## src/rtl/multi_dataflow_streamer_gen.sv

```systemverilog
// TCDM streamer: NB_IN load and NB_OUT store channels, each with a linear address generator and FIFO.
// Define MULTI_DATAFLOW_STREAMER_GEN_PERF_EN to build the per-port stall counters.
module multi_dataflow_streamer_gen #(
  parameter  int NB_IN  = 3,
  parameter  int NB_OUT = 1,
  parameter  int DW     = 32,
  parameter  int FD     = 4,
  localparam int MP     = NB_IN + NB_OUT
) (
  input  logic               clk_i,
  input  logic               rst_i,
  input  logic               clear_i,
  input  logic               enable_i,
  input  logic               start_i,
  input  logic [MP*32-1:0]   cfg_base_i,
  input  logic [MP*32-1:0]   cfg_stride_i,
  input  logic [MP*16-1:0]   cfg_len_i,
  output logic [MP-1:0]      tcdm_req_o,
  input  logic [MP-1:0]      tcdm_gnt_i,
  output logic [MP*32-1:0]   tcdm_add_o,
  output logic [MP-1:0]      tcdm_wen_o,
  output logic [MP*DW/8-1:0] tcdm_be_o,
  output logic [MP*DW-1:0]   tcdm_data_o,
  input  logic [MP*DW-1:0]   tcdm_r_data_i,
  input  logic [MP-1:0]      tcdm_r_valid_i,
  output logic [NB_IN-1:0]   src_valid_o,
  input  logic [NB_IN-1:0]   src_ready_i,
  output logic [NB_IN*DW-1:0] src_data_o,
  input  logic [NB_OUT-1:0]  snk_valid_i,
  output logic [NB_OUT-1:0]  snk_ready_o,
  input  logic [NB_OUT*DW-1:0] snk_data_i,
  output logic               busy_o,
  output logic               done_o,
  output logic [MP*16-1:0]   stall_cnt_o
);
  localparam int PW = $clog2(FD);
  localparam logic [PW:0]   CNT_FULL   = (PW+1)'(FD);
  localparam logic [PW+1:0] CREDIT_MAX = (PW+2)'(FD);

  typedef enum logic [1:0] {ST_IDLE, ST_RUN, ST_DONE} state_e;

  state_e state_q, state_d;
  logic run, start_acc;
  logic [MP-1:0] ch_done;
  logic [MP*32-1:0] stride_q, stride_d;
  logic [MP*16-1:0] len_q, len_d;

  always_ff @(posedge clk_i or posedge rst_i) begin
    if (rst_i) state_q <= ST_IDLE;
    else       state_q <= state_d;
  end

  always_comb begin
    state_d = state_q;
    case (state_q)
      ST_IDLE: if (start_i) state_d = ST_RUN;
      ST_RUN:  if (&ch_done) state_d = ST_DONE;
      ST_DONE: state_d = ST_IDLE;
      default: state_d = ST_IDLE;
    endcase
    if (clear_i) state_d = ST_IDLE;
  end

  always_comb begin
    busy_o = (state_q != ST_IDLE);
    done_o = (state_q == ST_DONE);
  end

  assign run       = (state_q == ST_RUN);
  assign start_acc = (state_q == ST_IDLE) & start_i & ~clear_i;
  assign tcdm_be_o = '1;

  // Shadow copy of the job description; cfg_* may change freely once the job runs.
  always_comb begin
    stride_d = stride_q;
    len_d    = len_q;
    if (start_acc) begin
      stride_d = cfg_stride_i;
      len_d    = cfg_len_i;
    end
  end

  always_ff @(posedge clk_i or posedge rst_i) begin
    if (rst_i) begin
      stride_q <= '0;
      len_q    <= '0;
    end else begin
      stride_q <= stride_d;
      len_q    <= len_d;
    end
  end

  for (genvar i = 0; i < MP; i++) begin : g_ch
    localparam bit IS_LD = (i < NB_IN);
    logic [31:0]   addr_q, addr_d;
    logic [15:0]   iss_q, iss_d, xfer_q, xfer_d, len;
    logic [PW-1:0] wp_q, wp_d, rp_q, rp_d;
    logic [PW:0]   cnt_q, cnt_d;
    logic          pend_q, pend_d, hold_q, hold_d;
    logic [DW-1:0] mem_q [FD];
    logic [DW-1:0] push_data;
    logic          req, grant, push, pop, xfer, empty, full;

    assign len   = len_q[i*16 +: 16];
    assign empty = (cnt_q == '0);
    assign full  = (cnt_q == CNT_FULL);
    assign grant = req & tcdm_gnt_i[i];
    assign tcdm_req_o[i]         = req;
    assign tcdm_add_o[i*32 +: 32] = addr_q;

    if (IS_LD) begin : g_ld
      logic [PW+1:0] credit;
      // FIFO slots plus the read in flight bound the requests, so responses never overflow.
      assign credit = {1'b0, cnt_q} + {{(PW+1){1'b0}}, pend_q};
      assign req    = run & (hold_q | (enable_i & (iss_q < len) & (credit < CREDIT_MAX)));
      assign push   = pend_q & tcdm_r_valid_i[i];
      assign push_data = tcdm_r_data_i[i*DW +: DW];
      assign pop    = ~empty & src_ready_i[i];
      assign xfer   = pop;
      assign ch_done[i] = (xfer_q == len);
      assign src_valid_o[i]        = ~empty;
      assign src_data_o[i*DW +: DW] = empty ? '0 : mem_q[rp_q];
      assign tcdm_wen_o[i]          = 1'b1;
      assign tcdm_data_o[i*DW +: DW] = '0;
    end else begin : g_st
      localparam int S = i - NB_IN;
      logic rdy, unused_rd;
      assign rdy    = run & ~full & (xfer_q < len);
      assign push   = rdy & snk_valid_i[S];
      assign push_data = snk_data_i[S*DW +: DW];
      assign req    = run & (hold_q | (enable_i & ~empty & (iss_q < len)));
      assign pop    = grant;
      assign xfer   = push;
      assign ch_done[i] = (iss_q == len);
      assign snk_ready_o[S]          = rdy;
      assign tcdm_wen_o[i]           = ~req;
      assign tcdm_data_o[i*DW +: DW] = req ? mem_q[rp_q] : '0;
      assign unused_rd = ^{tcdm_r_data_i[i*DW +: DW], tcdm_r_valid_i[i], pend_q};
    end

    always_comb begin
      addr_d = addr_q;
      iss_d  = iss_q;
      xfer_d = xfer_q;
      wp_d   = wp_q;
      rp_d   = rp_q;
      pend_d = IS_LD & grant;
      hold_d = req & ~tcdm_gnt_i[i];
      if (grant) begin
        addr_d = addr_q + stride_q[i*32 +: 32];
        iss_d  = iss_q + 16'd1;
      end
      if (xfer) xfer_d = xfer_q + 16'd1;
      if (push) wp_d = wp_q + PW'(1);
      if (pop)  rp_d = rp_q + PW'(1);
      cnt_d = cnt_q + (PW+1)'(push) - (PW+1)'(pop);
      if (clear_i | start_acc) begin
        addr_d = start_acc ? cfg_base_i[i*32 +: 32] : '0;
        iss_d  = '0;
        xfer_d = '0;
        wp_d   = '0;
        rp_d   = '0;
        cnt_d  = '0;
        pend_d = 1'b0;
        hold_d = 1'b0;
      end
    end

    always_ff @(posedge clk_i or posedge rst_i) begin
      if (rst_i) begin
        addr_q <= '0;
        iss_q  <= '0;
        xfer_q <= '0;
        wp_q   <= '0;
        rp_q   <= '0;
        cnt_q  <= '0;
        pend_q <= 1'b0;
        hold_q <= 1'b0;
      end else begin
        addr_q <= addr_d;
        iss_q  <= iss_d;
        xfer_q <= xfer_d;
        wp_q   <= wp_d;
        rp_q   <= rp_d;
        cnt_q  <= cnt_d;
        pend_q <= pend_d;
        hold_q <= hold_d;
      end
    end

    always_ff @(posedge clk_i) begin
      if (push) mem_q[wp_q] <= push_data;
    end

`ifdef MULTI_DATAFLOW_STREAMER_GEN_PERF_EN
    logic [15:0] stall_q, stall_d;
    always_comb begin
      stall_d = stall_q;
      if (clear_i | start_acc) stall_d = '0;
      else if (run & req & ~tcdm_gnt_i[i] & (stall_q != 16'hFFFF)) stall_d = stall_q + 16'd1;
    end
    always_ff @(posedge clk_i or posedge rst_i) begin
      if (rst_i) stall_q <= '0;
      else       stall_q <= stall_d;
    end
    assign stall_cnt_o[i*16 +: 16] = stall_q;
`else
    assign stall_cnt_o[i*16 +: 16] = '0;
`endif
  end
endmodule
```

## config.mk

```make
export PLATFORM = ihp-sg13g2
export DESIGN_NAME = multi_dataflow_streamer_gen
export DESIGN_NICKNAME = d
export VERILOG_FILES = /design/src/rtl/multi_dataflow_streamer_gen.sv
export SDC_FILE = /design/constraint.sdc
export NUM_CORES = 2
export LEC_CHECK = 0
export BUFFER_PORTS_ARGS = -buffer_cell sg13g2_buf_1
export CAP_MARGIN = 5
export CORE_MARGIN = 35
export CORE_UTILIZATION = 53
export CTS_BUF_LIST = sg13g2_buf_4
export DETAILED_ROUTE_END_ITERATION = 10
export GPL_TIMING_DRIVEN = 0
export PLACE_DENSITY = 0.91
export SYNTH_ARGS = -nofsm -noshare
export SYNTH_HDL_FRONTEND = slang
export SYNTH_SLANG_ARGS = --single-unit
```

## constraint.sdc

```tcl
create_clock -name clk_i -period 9.7 [get_ports clk_i]
set_clock_uncertainty 0.15 [all_clocks]
set_input_delay 0.97 -clock clk_i [delete_from_list [all_inputs] [get_ports clk_i]]
set_output_delay 0.97 -clock clk_i [all_outputs]
set_load 0.01 [all_outputs]
```

==> impl_metrics.json <==
{
  "status": "finished with violations",
  "violations": "max-fanout violations",
  "cts_setup_buffers": 0,
  "metal2_length_um": 133000,
  "min_to": "g_ch[3].xfer_q[15]",
  "fin_setup_tns_ns": 0,
  "worstPathArrival_ns": 2.93,
  "min_path_type": "reg2reg",
  "fin_cells": 7086,
  "routedWlPerCell_um": 36.5,
  "yosysUniqueCellTypes": 37,
  "antenna_found_initial": 14,
  "wl_metal4_um": 18200,
  "cts_buffer_depth": 4,
  "cts-hold-fix-buffers": 0,
  "grt_max_degree": 17,
  "drive_gt1_frac": 0.0431,
  "place_hpwl_um": 212000,
  "grt_pass1_wl_um": 360000,
  "startpoint_type": "flop",
  "cellPowerDensity_mw_per_mm2": 90.7,
  "routed_wl_um": 258000,
  "crit_fanout": 8,
  "row_count": 111,
  "worstHoldStart": "g_ch[3].xfer_q[15]",
  "synth.avg_cell_area_um2": 18.9,
  "drv_fanout": 1,
  "drt_first_iter_violations": 2662,
  "gp_congestion": 0.622,
  "fill_cells": 8460,
  "fp.dieW_um": 495,
  "hold_violations": 0,
  "criticalPathCategory": "reg2out",
  "ctsResizeCount": 0,
  "r2r_start": "g_ch[1].addr_q[1]",
  "hold_depth": 2,
  "area_growth_pct": 16.9,
  "cts_htree_levels": 5,
  "vias": 43100,
  "grt_setup_unrepaired": "no",
  "nNetsFinal": 7473,
  "peakVddDrop_mv": 1.91,
  "grt_overflow_total": 0,
  "clkSlewWorstSetupHoldPaths_ns": 0.05,
  "drv_cap": 0,
  "worstPathRequired_ns": 8.58,
  "dp_cells": 6751,
  "reg2regPathDepth": 27,
  "synth-seq-area-share": 0.510,
  "metal3_length_um": 106000,
  "slew_headroom": 0.780,
  "rrSetupSlack_ns": 5.90,
  "die_area_mm2": 0.245,
  "ioPinCount": 943,
  "grt_pass1_vias": 42300,
  "tritoncts_num_sinks": 997,
  "core_mm2": 0.178,
  "ys_warn_count": 1,
  "vias_per_cell": 6.08,
  "syn_area_mm2": 0.0958,
  "reg2reg_to": "g_ch[1].addr_q[30]",
  "drt_first_pass_iters": 5,
  "worst_slew_pin_slew_ns": 0.553,
  "cts_root_buf": "buf_4",
  "grt_usage": 0.131,
  "synth_cells": 5076,
  "post-route-period-util": 0.418,
  "final_max_slew_viol_count": 0,
  "die_y_um": 495,
  "ant_nets": 0,
  "start_util": 0.538,
  "tap_cells": 0,
  "drcViolationCount": 0,
  "io_buffer_count": 729,
  "fin_hold_ws_ns": 0.164,
  "max_freq_mhz": 247,
  "end_kind": "output pin",
  "cts_buffers": 223,
  "cts_tree": "built",
  "setup_viol": 0,
  "ys_ff_latch": 997,
  "finalCriticalPeriod_ns": 4.05,
  "p_leak_nw": 4780,
  "clk_latency_ns": 0.64
}
==> per-layer routing <==
layer | vias up | share of wire | GRT usage
Metal1 | 21000 | - | -
Metal2 | 20100 | 0.52 | 0.326
Metal3 | 1927 | 0.41 | 0.195
Metal4 | 85 | 0.070 | 0.0152
Metal5 | - | 0.0043 | 0.00110
==> sequential cells by signal, summed over array words and instances, names as in the netlist <==
signal / cells
state_q: 2
g_ch.mem_q: 512
g_ch.xfer_q: 64
g_ch.addr_q: 128
g_ch.wp_q: 8
g_ch.cnt_q: 12
g_ch.hold_q: 4
g_ch.rp_q: 8
stride_q: 128
g_ch.iss_q: 64
len_q: 64
g_ch.pend_q: 3
==> Yosys cell counts <==
master | instances | share of area
tiehi | 1 | 0.000076
o21ai_1 | 190 | 0.018
buf_4 | 10 | 0.0015
mux2_1 | 670 | 0.13
xnor2_1 | 251 | 0.038
dfrbpq_1 | 997 | 0.51
tielo | 1 | 0.000076
nand2_1 | 290 | 0.022
and4_1 | 21 | 0.0032
a22oi_1 | 138 | 0.016
a21oi_2 | 3 | 0.00045
nand3_1 | 87 | 0.0082
buf_1 | 761 | 0.058
nand2b_1 | 82 | 0.0078
a21o_1 | 46 | 0.0061
nor2b_1 | 146 | 0.014
inv_2 | 1 | 0.000076
and2_1 | 96 | 0.0091
nor4_1 | 40 | 0.0045
nor3_1 | 60 | 0.0057
nor2_2 | 1 | 0.00011
nor2_1 | 367 | 0.028
inv_1 | 217 | 0.012
nor4_2 | 3 | 0.00068
a21oi_1 | 109 | 0.010
a221oi_1 | 37 | 0.0056
nand4_1 | 36 | 0.0041
mux4_1 | 128 | 0.051
and3_1 | 14 | 0.0019
buf_2 | 16 | 0.0015
nor3_2 | 2 | 0.00034
or3_1 | 16 | 0.0021
or4_1 | 5 | 0.00076
or2_1 | 41 | 0.0039
nand3b_1 | 9 | 0.0012
buf_8 | 1 | 0.00025
xor2_1 | 183 | 0.028
==> worst max-delay path, cell delays in order, from the launching register on <==
cell and delay (ns):
dfrbpq_1 0.28, nor2b_1 0.17, a221oi_1 0.13, nor4_1 0.16, a221oi_1 0.08, o21ai_1 0.11
a221oi_1 0.11, o21ai_1 0.12, a21oi_1 0.08, nor2_1 0.06, buf_1 0.12, buf_1 0.23
buf_1 0.18, buf_1 0.20, and2_1 0.13, buf_1 0.15
==> cell families after synthesis <==
family,Yosys count,share of synthesized area
buf+inv,1006,0.0733
flops,997,0.510
other cells,2,0.000151
compound gates,523,0.0561
simple gates,1316,0.117
xor+xnor,434,0.0657
mux,798,0.178
==> stage by stage <==
stage	area, um2	worst slack (ns)	utilization	total power (W)
3_3_place_gp	106000	-3.46	0.595	0.00817
3_5_place_dp	108000	5.61	0.606	0.00818
4_1_cts	112000	5.62	0.628	0.0101
6_report	112000	5.65	0.628	0.0102
2_1_floorplan	101000	0.225	-	0.00770
5_1_grt	112000	5.33	0.628	0.0105
==> layout make-up <==
class	instances	area (um2)	share of cell area
plain buffers	788	5840	0.0521
diodes	3	16.3	0.000146
clock buffers	237	3440	0.0307
inverters	218	1190	0.0106
tie cells	691	5020	0.0448
multi-input cells	3071	39900	0.356
flip-flops and latches	997	48800	0.436
repair buffers	986	7160	0.0639
clock inverters	95	591	0.00528
==> power by group <==
part | internal, W | total [W] | switching, W
combinational | 0.000903 | 0.00188 | 0.000973
sequential | 0.00613 | 0.00628 | 0.000151
clock | 0.000936 | 0.00200 | 0.00106
==> layout by cell type (no fill, tap or decap) <==
master     instances
nand3b_1           9
nand2_1          290
nor3_2             2
a22oi_1          138
nor4_2             3
buf_8              1
dfrbpq_1         997
or3_1             16
xor2_1           183
tiehi            531
a21o_1            46
buf_2             16
inv_2             27
mux2_1           670
nand3_1           87
inv_1            281
a21oi_1          109
a21oi_2            3
inv_4              5
o21ai_1          190
nand2b_1          82
buf_4            247
nor4_1            40
and2_1            96
or4_1              5
nor2_1           367
or2_1             41
nor2b_1          146
and3_1            14
buf_1           1747
antennanp          3
tielo            160
and4_1            21
xnor2_1          251
a221oi_1          37
mux4_1           128
nand4_1           36
nor3_1            60
nor2_2             1
==> worst max-delay path by stage <==
stage	slack [ns]	startpoint	cells after the start	to
after floorplan	0.23	rst_i	1	g_ch[0].addr_q[0]
after global placement	-3.46	rst_i	2	g_ch[3].addr_q[19]
after detailed placement	5.61	enable_i	17	g_ch[1].iss_q[15]
after CTS	5.62	len_q[48]	15	tcdm_data_o[106]
after global routing	5.33	g_ch[3].iss_q[1]	16	tcdm_data_o[105]
final	5.65	len_q[48]	15	tcdm_data_o[103]
No activity file was read; power rests on OpenSTA's default activity.
